File: src/rtl/alu_op_issuer_if.sv
// Request/response handshake bundle between
// execute control and the ALU operation issuer.
interface alu_op_issuer_if;
  logic       req_valid;
  logic       req_ready;
  logic [7:0] req_op;
  logic [7:0] req_a;
  logic [7:0] req_b;
  logic       resp_valid;
  logic       resp_ready;
  logic [7:0] resp_x;
  logic [7:0] resp_flags;
  logic       resp_err;

  modport master (
    output req_valid, req_op, req_a, req_b,
    output resp_ready,
    input  req_ready,
    input  resp_valid, resp_x, resp_flags, resp_err
  );

  modport slave (
    input  req_valid, req_op, req_a, req_b,
    input  resp_ready,
    output req_ready,
    output resp_valid, resp_x, resp_flags, resp_err
  );
endinterface

File: src/rtl/alu_op_issuer.sv
// Issues one op to the 8-bit ALU, waits out its
// latency and returns X/Flags; rejects bad ops.
module alu_op_issuer #(
  parameter int ALU_LATENCY = 1,
  parameter int CNT_W       = 16
) (
  input  logic             clk,
  input  logic             rst,
  alu_op_issuer_if.slave   s,
  output logic [7:0]       alu_a,
  output logic [7:0]       alu_b,
  output logic [7:0]       alu_sel,
  input  logic [7:0]       alu_x,
  input  logic [7:0]       alu_flags,
  output logic [CNT_W-1:0] ops_done
);

  typedef enum logic [1:0] {
    S_IDLE,
    S_WAIT,
    S_RESP
  } state_t;

  state_t           r_state;
  logic [3:0]       r_cnt;
  logic [7:0]       r_alu_a;
  logic [7:0]       r_alu_b;
  logic [7:0]       r_alu_sel;
  logic [7:0]       r_resp_x;
  logic [7:0]       r_resp_flags;
  logic             r_resp_err;
  logic             r_resp_valid;
  logic [CNT_W-1:0] r_ops_done;

  logic w_div_op;
  logic w_illegal;

  // Opcode zero, out of range, or div/mod by zero
  assign w_div_op  = (s.req_op == 8'd4) ||
                     (s.req_op == 8'd5);
  assign w_illegal = (s.req_op == 8'd0) ||
                     (s.req_op > 8'd8) ||
                     (w_div_op && (s.req_b == 8'd0));

  assign s.req_ready    = (r_state == S_IDLE);
  assign s.resp_valid   = r_resp_valid;
  assign s.resp_x       = r_resp_x;
  assign s.resp_flags   = r_resp_flags;
  assign s.resp_err     = r_resp_err;
  assign alu_a          = r_alu_a;
  assign alu_b          = r_alu_b;
  assign alu_sel        = r_alu_sel;
  assign ops_done       = r_ops_done;

  // Issue / wait / respond sequencing
  always_ff @(posedge clk) begin
    if (rst) begin
      r_state      <= S_IDLE;
      r_cnt        <= '0;
      r_alu_a      <= '0;
      r_alu_b      <= '0;
      r_alu_sel    <= '0;
      r_resp_x     <= '0;
      r_resp_flags <= '0;
      r_resp_err   <= 1'b0;
      r_resp_valid <= 1'b0;
      r_ops_done   <= '0;
    end else begin
      unique case (r_state)
        S_IDLE: begin
          if (s.req_valid) begin
            if (w_illegal) begin
              r_resp_err   <= 1'b1;
              r_resp_x     <= '0;
              r_resp_flags <= '0;
              r_resp_valid <= 1'b1;
              r_state      <= S_RESP;
            end else begin
              r_alu_a   <= s.req_a;
              r_alu_b   <= s.req_b;
              r_alu_sel <= s.req_op;
              r_cnt     <= 4'(ALU_LATENCY);
              r_state   <= S_WAIT;
            end
          end
        end
        S_WAIT: begin
          if (r_cnt != 4'd0) begin
            r_cnt <= r_cnt - 4'd1;
          end else begin
            r_resp_x     <= alu_x;
            r_resp_flags <= alu_flags;
            r_resp_err   <= 1'b0;
            r_resp_valid <= 1'b1;
            r_alu_sel    <= '0;
            r_ops_done   <= r_ops_done + 1'b1;
            r_state      <= S_RESP;
          end
        end
        S_RESP: begin
          if (s.resp_ready) begin
            r_resp_valid <= 1'b0;
            r_state      <= S_IDLE;
          end
        end
        default: begin
          r_state <= S_IDLE;
        end
      endcase
    end
  end

endmodule
File: src/flat_wrapper.sv
// flat-port wrapper written by rule: the top's interface ports become plain ports
module alu_op_issuer_flat 
#(
  parameter int ALU_LATENCY = 1,
  parameter int CNT_W       = 16
)
  (clk, rst, alu_a, alu_b, alu_sel, alu_x, alu_flags, ops_done, s_req_valid, s_req_op, s_req_a, s_req_b, s_resp_ready, s_req_ready, s_resp_valid, s_resp_x, s_resp_flags, s_resp_err);
  alu_op_issuer_if s_i ();
  input  logic clk;
  input  logic rst;
  output logic [7:0] alu_a;
  output logic [7:0] alu_b;
  output logic [7:0] alu_sel;
  input  logic [7:0] alu_x;
  input  logic [7:0] alu_flags;
  output logic [CNT_W-1:0] ops_done;
  input wire logic [$bits(s_i.req_valid)-1:0] s_req_valid;
  input wire logic [$bits(s_i.req_op)-1:0] s_req_op;
  input wire logic [$bits(s_i.req_a)-1:0] s_req_a;
  input wire logic [$bits(s_i.req_b)-1:0] s_req_b;
  input wire logic [$bits(s_i.resp_ready)-1:0] s_resp_ready;
  output wire logic [$bits(s_i.req_ready)-1:0] s_req_ready;
  output wire logic [$bits(s_i.resp_valid)-1:0] s_resp_valid;
  output wire logic [$bits(s_i.resp_x)-1:0] s_resp_x;
  output wire logic [$bits(s_i.resp_flags)-1:0] s_resp_flags;
  output wire logic [$bits(s_i.resp_err)-1:0] s_resp_err;
  assign s_i.req_valid = s_req_valid;
  assign s_i.req_op = s_req_op;
  assign s_i.req_a = s_req_a;
  assign s_i.req_b = s_req_b;
  assign s_i.resp_ready = s_resp_ready;
  assign s_req_ready = s_i.req_ready;
  assign s_resp_valid = s_i.resp_valid;
  assign s_resp_x = s_i.resp_x;
  assign s_resp_flags = s_i.resp_flags;
  assign s_resp_err = s_i.resp_err;
  alu_op_issuer #(.ALU_LATENCY(ALU_LATENCY), .CNT_W(CNT_W)) u_core (.clk(clk), .rst(rst), .s(s_i), .alu_a(alu_a), .alu_b(alu_b), .alu_sel(alu_sel), .alu_x(alu_x), .alu_flags(alu_flags), .ops_done(ops_done));
endmodule
File: config.mk
export PLATFORM = asap7
export DESIGN_NAME = alu_op_issuer_flat
export DESIGN_NICKNAME = d
export VERILOG_FILES = /design/src/rtl/alu_op_issuer_if.sv /design/src/rtl/alu_op_issuer.sv /design/src/flat_wrapper.sv
export SDC_FILE = /design/constraint.sdc
export NUM_CORES = 1
export LEC_CHECK = 0
export BUFFER_PORTS_ARGS = -buffer_cell BUFx2_ASAP7_75t_R
export CORE_MARGIN = 2.5
export CORE_UTILIZATION = 52
export CORNER = TC
export CTS_CLUSTER_DIAMETER = 50
export CTS_CLUSTER_SIZE = 20
export DETAILED_ROUTE_END_ITERATION = 8
export PLACE_DENSITY = 0.81
export SLEW_MARGIN = 5
export SYNTH_ARGS = -nofsm -noshare
export SYNTH_HDL_FRONTEND = slang
export SYNTH_SLANG_ARGS = --single-unit
File: constraint.sdc
# times in ps, capacitances in fF
create_clock -name clk -period 350 [get_ports clk]
set_input_delay 17.5 -clock clk [delete_from_list [all_inputs] [get_ports clk]]
set_output_delay 17.5 -clock clk [all_outputs]
set_load 3 [all_outputs]
File: asap7_excerpts/config.mk
# Excerpt of asap7/config.mk
# A value set with ?= is a default, which the design's own settings replace.
export DONT_USE_CELLS          = *x1p*_ASAP7* *xp*_ASAP7*
export DONT_USE_CELLS          += SDF* ICG*
export MIN_ROUTING_LAYER       ?= M2
export MIN_CLK_ROUTING_LAYER   ?= M4
export MAX_ROUTING_LAYER       ?= M7
File: asap7_excerpts/tech.lef
# Excerpt of asap7/lef/asap7_tech_1x_201209.lef
LAYER M1
  TYPE ROUTING ;
  DIRECTION VERTICAL ;
  PITCH 0.036 ;
  WIDTH 0.018 ;
END M1
LAYER M2
  TYPE ROUTING ;
  DIRECTION HORIZONTAL ;
  WIDTH 0.018 ;
  PITCH 0.045 0.036 ;
END M2
LAYER M3
  TYPE ROUTING ;
  DIRECTION VERTICAL ;
  PITCH 0.036 ;
  WIDTH 0.018 ;
END M3
LAYER M4
  TYPE ROUTING ;
  DIRECTION HORIZONTAL ;
  PITCH 0.048 ;
  WIDTH 0.024 ;
END M4
LAYER M5
  TYPE ROUTING ;
  DIRECTION VERTICAL ;
  PITCH 0.048 ;
  WIDTH 0.024 ;
END M5
LAYER M6
  TYPE ROUTING ;
  DIRECTION HORIZONTAL ;
  PITCH 0.064 ;
  WIDTH 0.032 ;
END M6
LAYER M7
  TYPE ROUTING ;
  DIRECTION VERTICAL ;
  PITCH 0.064 ;
  WIDTH 0.032 ;
  TYPE ROUTING ;
  DIRECTION VERTICAL ;
END M7
# Excerpt of asap7/lef/asap7sc7p5t_28_R_1x_220121a.lef
SITE asap7sc7p5t
  CLASS CORE ;
  SIZE 0.054 BY 0.270 ;
END asap7sc7p5t
File: asap7_excerpts/setRC.tcl
# Excerpt of asap7/setRC.tcl
# kohm/um and fF/um, for estimates until the routed wires are extracted.
set_layer_rc -layer M2 -resistance 4.62311E-02 -capacitance 1.84542E-01
set_layer_rc -layer M3 -resistance 3.63251E-02 -capacitance 1.53955E-01
set_layer_rc -layer M4 -resistance 2.03083E-02 -capacitance 1.89434E-01
set_layer_rc -layer M5 -resistance 1.93005E-02 -capacitance 1.71593E-01
set_layer_rc -layer M6 -resistance 1.18619E-02 -capacitance 1.76146E-01
set_layer_rc -layer M7 -resistance 1.25311E-02 -capacitance 1.47030E-01
set_wire_rc -signal -resistance 3.23151E-02 -capacitance 1.73323E-01
set_wire_rc -clock -resistance 5.13971E-02 -capacitance 1.44549E-01
File: asap7_excerpts/cells.lib
/* Excerpt of the cell library that the flow read, with its values unchanged. Cells: for some kinds
   of gate, the type with the most total area after synthesis. It also covers part of the worst
   setup path after synthesis. Delay tables are given for some arcs of that path, cut to the rows
   and columns near its slews and loads. All files have the units and conditions of the first.
   Everything else is left out. */
/* asap7/lib/NLDM/asap7sc7p5t_INVBUF_RVT_TT_nldm_220122.lib.gz */
library (asap7sc7p5t_INVBUF_RVT_TT_nldm_211120) {
  delay_model : table_lookup;
  capacitive_load_unit (1,ff);
  leakage_power_unit : "1pW";
  time_unit : "1ps";
  voltage_unit : "1V";
  nom_temperature : 25;
  nom_voltage : 0.7;
  operating_conditions (PVT_0P7V_25C) {
    process : 1;
    temperature : 25;
    voltage : 0.7;
  }
  cell (INVx1_ASAP7_75t_R) {
    area : 0.04374;
    leakage_power () {
      value : 51.1588;
    }
    pin (Y) {
      direction : output;
      function : "!A";
    }
    pin (A) {
      direction : input;
      capacitance : 0.619928;
      rise_capacitance : 0.619928;
      fall_capacitance : 0.619647;
    }
  }
}
/* asap7/lib/NLDM/asap7sc7p5t_OA_RVT_TT_nldm_211120.lib.gz */
library (asap7sc7p5t_OA_RVT_TT_nldm_211120) {
  lu_table_template (delay_template_7x7_x1) {
    variable_1 : input_net_transition;
    variable_2 : total_output_net_capacitance;
  }
  cell (OA21x2_ASAP7_75t_R) {
    area : 0.10206;
    leakage_power () {
      value : 177.822;
    }
    pin (Y) {
      direction : output;
      function : "(A1 * B) + (A2 * B)";
    }
    pin (A1) {
      direction : input;
      capacitance : 0.554684;
      rise_capacitance : 0.547145;
      fall_capacitance : 0.554684;
    }
    pin (A2) {
      direction : input;
      capacitance : 0.584891;
      rise_capacitance : 0.583924;
      fall_capacitance : 0.584891;
    }
    pin (B) {
      direction : input;
      capacitance : 0.572654;
      rise_capacitance : 0.572654;
      fall_capacitance : 0.565111;
    }
  }
  cell (OAI21x1_ASAP7_75t_R) {
    area : 0.11664;
    pin (Y) {
      direction : output;
      function : "(!A1 * !A2) + (!B)";
      timing () {
        related_pin : "A2";
        timing_sense : negative_unate;
        timing_type : combinational;
        cell_rise (delay_template_7x7_x1) {
          index_1 ("10, 20, 40");
          index_2 ("0.72, 1.44");
          values ( \
            "11.6909, 14.5349", \
            "14.1583, 17.2087", \
            "17.7709, 21.4119" \
          );
        }
      }
    }
    pin (A1) {
      direction : input;
      capacitance : 1.1124;
      rise_capacitance : 1.1124;
      fall_capacitance : 1.09705;
    }
    pin (A2) {
      direction : input;
      capacitance : 0.952497;
      rise_capacitance : 0.952497;
      fall_capacitance : 0.952422;
    }
    pin (B) {
      direction : input;
      capacitance : 1.25069;
      rise_capacitance : 1.24855;
      fall_capacitance : 1.25069;
    }
  }
}
/* asap7/lib/NLDM/asap7sc7p5t_SEQ_RVT_TT_nldm_220123.lib */
library (asap7sc7p5t_SEQ_RVT_TT_nldm_220123) {
  lu_table_template (delay_template_7x7) {
    variable_1 : input_net_transition;
    variable_2 : total_output_net_capacitance;
  }
  cell (DFFHQNx1_ASAP7_75t_R) {
    area : 0.2916;
    leakage_power () {
      value : 229.737;
    }
    pin (QN) {
      direction : output;
      function : "IQN";
      timing () {
        related_pin : "CLK";
        timing_sense : non_unate;
        timing_type : rising_edge;
        cell_fall (delay_template_7x7) {
          index_1 ("5, 10");
          index_2 ("1.44, 2.88");
          values ( \
            "50.6291, 58.9449", \
            "52.3665, 60.6831" \
          );
        }
      }
    }
    pin (CLK) {
      direction : input;
      capacitance : 0.474736;
      rise_capacitance : 0.474467;
      fall_capacitance : 0.474736;
    }
    pin (D) {
      direction : input;
      capacitance : 0.558822;
      rise_capacitance : 0.558822;
      fall_capacitance : 0.555706;
    }
    ff (IQN,IQNN) {
      clocked_on : "CLK";
      next_state : "!D";
    }
  }
}
/* asap7/lib/NLDM/asap7sc7p5t_SIMPLE_RVT_TT_nldm_211120.lib.gz */
library (asap7sc7p5t_SIMPLE_RVT_TT_nldm_211120) {
  lu_table_template (delay_template_7x7_x1) {
    variable_1 : input_net_transition;
    variable_2 : total_output_net_capacitance;
  }
  cell (AND2x2_ASAP7_75t_R) {
    area : 0.08748;
    leakage_power () {
      value : 149.786;
    }
    pin (Y) {
      direction : output;
      function : "(A * B)";
    }
    pin (A) {
      direction : input;
      capacitance : 0.483326;
      rise_capacitance : 0.483326;
      fall_capacitance : 0.470103;
    }
    pin (B) {
      direction : input;
      capacitance : 0.526322;
      rise_capacitance : 0.526025;
      fall_capacitance : 0.526322;
    }
  }
  cell (AND3x2_ASAP7_75t_R) {
    area : 0.10206;
    pin (Y) {
      direction : output;
      function : "(A * B * C)";
      timing () {
        related_pin : "C";
        timing_sense : positive_unate;
        timing_type : combinational;
        cell_rise (delay_template_7x7_x1) {
          index_1 ("5, 10, 20");
          index_2 ("1.44, 2.88, 5.76");
          values ( \
            "28.4728, 32.6831, 39.7317", \
            "29.4697, 33.7003, 40.7189", \
            "31.2282, 35.4503, 42.4822" \
          );
        }
      }
    }
    pin (A) {
      direction : input;
      capacitance : 0.590458;
      rise_capacitance : 0.589166;
      fall_capacitance : 0.590458;
    }
    pin (B) {
      direction : input;
      capacitance : 0.550805;
      rise_capacitance : 0.550805;
      fall_capacitance : 0.539369;
    }
    pin (C) {
      direction : input;
      capacitance : 0.584114;
      rise_capacitance : 0.584114;
      fall_capacitance : 0.571866;
    }
  }
  cell (OR2x2_ASAP7_75t_R) {
    area : 0.08748;
    leakage_power () {
      value : 150.186;
    }
    pin (Y) {
      direction : output;
      function : "(A) + (B)";
    }
    pin (A) {
      direction : input;
      capacitance : 0.506717;
      rise_capacitance : 0.495458;
      fall_capacitance : 0.506717;
    }
    pin (B) {
      direction : input;
      capacitance : 0.520764;
      rise_capacitance : 0.520764;
      fall_capacitance : 0.519559;
    }
  }
  cell (OR3x2_ASAP7_75t_R) {
    area : 0.10206;
    pin (Y) {
      direction : output;
      function : "(A) + (B) + (C)";
      timing () {
        related_pin : "B";
        timing_sense : positive_unate;
        timing_type : combinational;
        cell_fall (delay_template_7x7_x1) {
          index_1 ("10, 20, 40, 80");
          index_2 ("2.88, 5.76");
          values ( \
            "39.5707, 46.188", \
            "41.9452, 48.5763", \
            "46.7935, 53.415", \
            "55.0868, 61.9103" \
          );
        }
      }
    }
    pin (A) {
      direction : input;
      capacitance : 0.59146;
      rise_capacitance : 0.59146;
      fall_capacitance : 0.590717;
    }
    pin (B) {
      direction : input;
      capacitance : 0.551112;
      rise_capacitance : 0.539741;
      fall_capacitance : 0.551112;
    }
    pin (C) {
      direction : input;
      capacitance : 0.58047;
      rise_capacitance : 0.568895;
      fall_capacitance : 0.58047;
    }
  }
  cell (OR5x1_ASAP7_75t_R) {
    area : 0.11664;
    pin (Y) {
      direction : output;
      function : "(A) + (B) + (C) + (D) + (E)";
      timing () {
        related_pin : "E";
        timing_sense : positive_unate;
        timing_type : combinational;
        cell_fall (delay_template_7x7_x1) {
          index_1 ("20, 40");
          index_2 ("2.88, 5.76");
          values ( \
            "60.2208, 72.0801", \
            "63.4548, 75.3126" \
          );
        }
      }
    }
    pin (A) {
      direction : input;
      capacitance : 0.516661;
      rise_capacitance : 0.516661;
      fall_capacitance : 0.515297;
    }
    pin (B) {
      direction : input;
      capacitance : 0.469667;
      rise_capacitance : 0.458156;
      fall_capacitance : 0.469667;
    }
    pin (C) {
      direction : input;
      capacitance : 0.468006;
      rise_capacitance : 0.456165;
      fall_capacitance : 0.468006;
    }
    pin (D) {
      direction : input;
      capacitance : 0.468636;
      rise_capacitance : 0.457041;
      fall_capacitance : 0.468636;
    }
    pin (E) {
      direction : input;
      capacitance : 0.505944;
      rise_capacitance : 0.493509;
      fall_capacitance : 0.505944;
    }
  }
}
After elaboration in Yosys (flattened, before gate mapping). Cells that the tools add are included.

Flip-flop bits (word level): 64. Input port bits: 44. Output and inout bits: 59. Word-level logic and storage cells: 68.

Add/subtract/negate cells: 2. Magnitude comparators: 1. Eq/ne operators: 10. Multiplexer cells: 26. Bitwise gates (word level): 2. Reductions and logical operators: 17.

Operator list (number): 8-bit two-way mux (7); 8-bit case mux with 2 select lines (3); 16-bit by 1-bit adder with 16-bit output, second input constant (1); 8-bit by 3-bit == test with 1-bit output, second input constant (2); 8-bit zero test (2); 4-bit two-way mux (3); 4-bit AND reduction (3); 8-bit by 4-bit greater-than comparator with 1-bit output, second input constant (1); 2-bit two-way mux (4); 2-bit != test, second input constant (4); 4-bit case mux with 2 select lines (1); 2-bit case mux with 3 select lines (1); 3-bit AND reduction (2); 1-bit two-way mux (5); 5-bit AND reduction (1); 2-bit by 1-bit != test with 1-bit output, second input constant (2); 4-bit nonzero test (1); 4-bit by 1-bit subtractor with 4-bit output, second input constant (1); 1-bit logical OR (3); 1-bit case mux with 3 select lines (1); 3-bit nonzero test (1); 2-bit by 1-bit == test with 1-bit output, second input constant (1); 2-bit == test, second input constant (1); 2-bit zero test (1); other kinds (5) (6).

Depth between registers and ports, before layout.
Depth after elaboration: 7. Mapped depth: 7. Mapped depth without buffers: 5.

Worst setup path before layout. No wires, ideal clock.

Kind: register to register. Start point: reg u_core.r_ops_done[1], in the netlist u_core.ops_done[1]. End point: reg u_core.r_ops_done[13], in the netlist u_core.ops_done[13]. Library setup time: 20.2 ps. Arrival time: 255.1 ps. Required time: 329.8 ps. Setup slack: 74.7 ps. Stages on the path, launching flop included: 6. Path buffers: 0. Clock period less this slack: 275.3 ps. Path through: DFFHQNx1 OR3x2 OR3x2 OR5x1 OAI21x1 AND3x2.

Longest elaborated chain between the ends: 1.

RTL lines: start: declaration (RTL line alu_op_issuer.sv:33) `logic [CNT_W-1:0] r_ops_done;`; start signal: assignment (RTL line alu_op_issuer.sv:96) `r_ops_done <= r_ops_done + 1'b1;`; 16-bit by 1-bit adder with 16-bit output (RTL line alu_op_issuer.sv:96).

No other way between the ends. A chain may end at the register's enable or synchronous reset.

Final worst setup path.
Start point: reg u_core.r_cnt[0]. End point: reg u_core.r_ops_done[13], in the netlist u_core.ops_done[13].

Longest elaborated chain between the ends: 3.

RTL lines: start: declaration (RTL line alu_op_issuer.sv:25) `logic [3:0] r_cnt;`; start signal: assignment (RTL line alu_op_issuer.sv:82) `r_cnt <= 4'(ALU_LATENCY);`; start signal: assignment (RTL line alu_op_issuer.sv:89) `r_cnt <= r_cnt - 4'd1;`; 4-bit nonzero test (RTL line alu_op_issuer.sv:88) `if (r_cnt != 4'd0) begin`; 1-bit inverter (no line); 2-bit AND reduction (no line).

No other way between the ends.

Cells and area after synthesis, for the excerpt's cell types.
Cells by type: DFFHQNx1 (number 64, area 18.662 µm²); OA21x2 (number 35, area 3.572 µm²); INVx1 (number 63, area 2.756 µm²); AND2x2 (number 31, area 2.712 µm²); OR2x2 (number 19, area 1.662 µm²); OAI21x1 (number 6, area 0.700 µm²); OR5x1 (number 4, area 0.467 µm²); OR3x2 (number 2, area 0.204 µm²); AND3x2 (number 1, area 0.102 µm²); other types (26) (number 98, area 10.862 µm²); total (number 323, area 41.699 µm²).

Cell delays on the worst setup path before layout. No wires, ideal clock.

Kind: register to register. Launch clock arrival: 0.0 ps.

Arc by arc: DFFHQNx1 (arc CLK->QN, edge in and out rise->fall, input slew 0.0 ps, fanout 4, load 2.63 fF, cell delay 55.8 ps); OR3x2 (arc B->Y, edge in and out fall->fall, input slew 33.2 ps, fanout 6, load 3.63 fF, cell delay 46.9 ps); OR3x2 (arc B->Y, edge in and out fall->fall, input slew 22.2 ps, fanout 6, load 3.59 fF, cell delay 44.1 ps); OR5x1 (arc E->Y, edge in and out fall->fall, input slew 22.0 ps, fanout 4, load 3.56 fF, cell delay 63.4 ps); OAI21x1 (arc A2->Y, edge in and out fall->rise, input slew 36.1 ps, fanout 1, load 0.58 fF, cell delay 16.4 ps); AND3x2 (arc C->Y, edge in and out rise->rise, input slew 19.7 ps, fanout 1, load 0.56 fF, cell delay 28.6 ps).

Arrival time: 255.1 ps. Required time: 329.8 ps. Setup slack: 74.7 ps.

==> out/qor.txt <==
die boundary width - 14.0 µm
slack of the worst reg-to-reg path - 33 ps
number of violations of the max-capacitance limit - 0
largest net degree at the start of global routing - 27
power per cell area - 7140 mW/mm²
Reg clk slew, reported paths - 30 ps
Psw - 95.9 µW
maximum clock frequency - 3150 MHz
Clock Latency Late Sink - 62 ps
Final Hold Slack - 4.32 ps
final-report max-slew violation count - 0
vias per cell - 6.15
Min-Delay Path Class - in -> reg
IO buf count - 102
Post-route DRC - 0
mean instance size in the synthesized netlist - 0.129 µm²
synthesized-area fraction occupied by adder cells - 0%
number of storage elements in the synthesis netlist - 64
Routed M2 length - 354 µm
number of antenna repair diodes - 0
area growth from synthesis to layout - 34.1%
Cell Area, Synth - 41.7 µm²
skew final - 5.40 ps
share of cells above drive strength 1 - 61.2%
core region area - 77.0 µm²
remaining antenna violation count after routing - 0
post-synthesis compound-gate area fraction - 20.7%
drt wl/cell - 1.89 µm
clock tree sinks - 64
maximum fanout encountered on the critical timing path - 14
startpoint types - register
number of nets in the final layout - 529
Clock Root Buffer - BUFx2
clock buffer count from CTS - 9
H-tree Lvls - 3
data required time of the critical path - 399 ps
RSZ-0062 raised after global routing - no
Detailed Route Iter0 Violations - 100
post-placement worst setup slack - 36.1 ps
Seq pwr share - 54.7%
sum of M4 wire segment lengths after detailed routing - 113 µm
Cell Chain, Critical Path - NAND2x1 -> OR5x1 -> OR5x1 -> OAI21x1 -> AND3x2
HP Start - s_req_b[5]
CTS tree - done
hpwl dp - 774 µm
Die Span Y - 14.0 µm
source of the worst register-to-register timing path - u_core.r_cnt[0]
detailed-route wire length - 1.05 mm
fraction of the yosys area taken by sequential cells - 44.8%
post-route design area - 55.9 µm²
post-route insts no fill - 554
total M3 wirelength after detailed routing - 470 µm
syn_nets - 367
relative contribution of combinational cells to total power - 11.0%
Crit path arrival time - 367 ps
global-route usage over all layers - 6.36%
largest family of logic cells by synthesized area - simple AND/OR/NAND/NOR gates
area of the die - 195 µm²
total instance count after detailed placement - 478
least setup slack across all paths after layout - 32.5 ps
source of the critical timing path - u_core.r_cnt[0]
via count of the first global-routing pass - 3,291
slowest cell on the critical path - OR5x1
final-report setup violation count - 0
Top delay family on crit path - simple AND/OR/NAND/NOR gates
end-of-flow core utilization - 72.7%
actual slew at the worst max-slew pin - 126 ps
internal power - 303 µW
number of warnings issued by yosys - 1
Buf+Inv Stages, Crit Path - 0
number of iterations in the first detailed-routing pass - 4
min Tclk post-route - 317 ps
sum of overflow across all layers after global routing - 0
Via Count - 3,406
Crit Path Category - reg -> reg
Overall Power - 399 µW
num rows - 32
run status - completed
net switching share of the total power - 24.0%
I/O pin count - 103
endpoint class of the critical path - register
weighted congestion at the end of routability-driven global placement - 0.545
Slowest Stage Delay on Critical Path - 88 ps
part of the power in the clock network - 34.3%
Synth cell types - 35
XOR/XNOR Fraction of Synth Area - 3.57%
most numerous cell on the critical path - OR5x1
simple logic cell fraction of the synthesized area - 21.2%
quantity of gates resized following cts - 0
Post-DP Area - 50.1 µm²
setup tns final - 0 ps
largest voltage drop on the vdd net - 1.97 mV
number of hold violations in the final report - 0
relative slew slack - 60.6%
first-pass GRT wire length - 1.59 mm
Initial Utilization - 54.2%
leakage power total - 57.8 nW
maximum count of clock buffers along a single path - 2
final clock period utilization by the worst path - 90.7%
Post-Syn Instances - 323
[cell usage after synthesis, drive strengths merged]
cell type,n,area [µm²]
DFFHQN,64,18.7
INV,64,2.81
OA21,35,3.57
AND2,31,2.71
OR2,20,1.78
OA211,18,2.10
BUF,15,1.27
AND3,14,1.24
OR3,8,0.729
OR4,8,0.831
XNOR2,8,1.33
NAND2,6,0.525
OAI21,6,0.700
AO32,5,0.583
OR5,4,0.467
AND4,3,0.321
AOI211,3,0.525
AO21,2,0.175
AOI21,2,0.233
AO31,1,0.233
AO33,1,0.146
AOI221,1,0.204
NOR2,1,0.0875
NOR3,1,0.160
OAI22,1,0.146
XOR2,1,0.160
[layer usage]
metal  vias to the layer above  global-route usage (%)  share of wire (%)
M1                        1383                       -                  -
M2                        1713                    11.7                 34
M3                         219                    11.8                 45
M4                          89                    3.46                 11
M5                           2                    4.49                 10
M6                           0                       0                  0
M7                           -                       0                  0
[cells in the final DEF (no fill, tap or decap), types with 5 or more instances in the layout]
cell,synthesis,layout
DFFHQNx1,64,64
OR4x1,7,7
OA211x2,18,18
OR3x1,6,6
XNOR2x2,5,5
OA21x2,35,35
AND2x2,31,31
INVx1,63,63
OR2x2,19,19
AND3x1,13,13
NAND2x1,6,6
AO32x1,5,5
OAI21x1,6,6
BUFx2,11,172
[what timing repair did]
item / CTS / global route
hold buffers: 56 / 4
endpoints found under the hold margin: 41 / 4
setup buffers: 0 / 0
[path summary, 6_finish.rpt]
| check | to | cells past startpoint |
|---|---|---|
| worst max-delay path | u_core.ops_done[13] | 5 |
| worst max register to register | u_core.ops_done[13] | 5 |
| worst min-delay path | u_core.alu_b[5] | 3 |
| worst min register to register | u_core.s.resp_valid | 1 |
[power by group through the flow]
stage	Sequential, mW	Clock (mW)	Combinational [mW]
2_1_floorplan	0.228	0	0.0202
3_3_place_gp	0.228	0	0.0319
3_5_place_dp	0.228	0	0.0322
4_1_cts	0.218	0.138	0.0429
5_1_grt	0.218	0.145	0.0460
6_report	0.218	0.137	0.0439
[registers in the layout, summed over array words and instances, names as in the netlist]
signal               count
u_core.alu_a             8
u_core.alu_b             8
u_core.alu_sel           8
u_core.s.resp_valid      1
u_core.ops_done         16
u_core.r_cnt             4
u_core.s.resp_err        1
u_core.r_state           2
u_core.s.resp_flags      8
u_core.s.resp_x          8
[layout make-up]
cell class              instances  area (µm²)
clock buffers                  15        1.40
repair buffers                166        12.2
inverters                      64        2.81
well taps                      64        1.87
fillers                       379        21.1
multi-input cells             180        19.0
clock inverters                 1      0.0729
flip-flops and latches         64        18.7
[worst min-delay path, stage by stage]
cell     delay [ps]
BUFx2            15
BUFx2            18
OA211x2          31
[cells by family after synthesis]
| kind of cell | count (synthesis) |
|---|---|
| and+or+nand+nor | 96 |
| buffers and inverters | 79 |
| AOI/OAI and AO/OA | 75 |
| DFF | 64 |
| xor gates and xnor gates | 9 |
(Power assumes the default switching activity.)
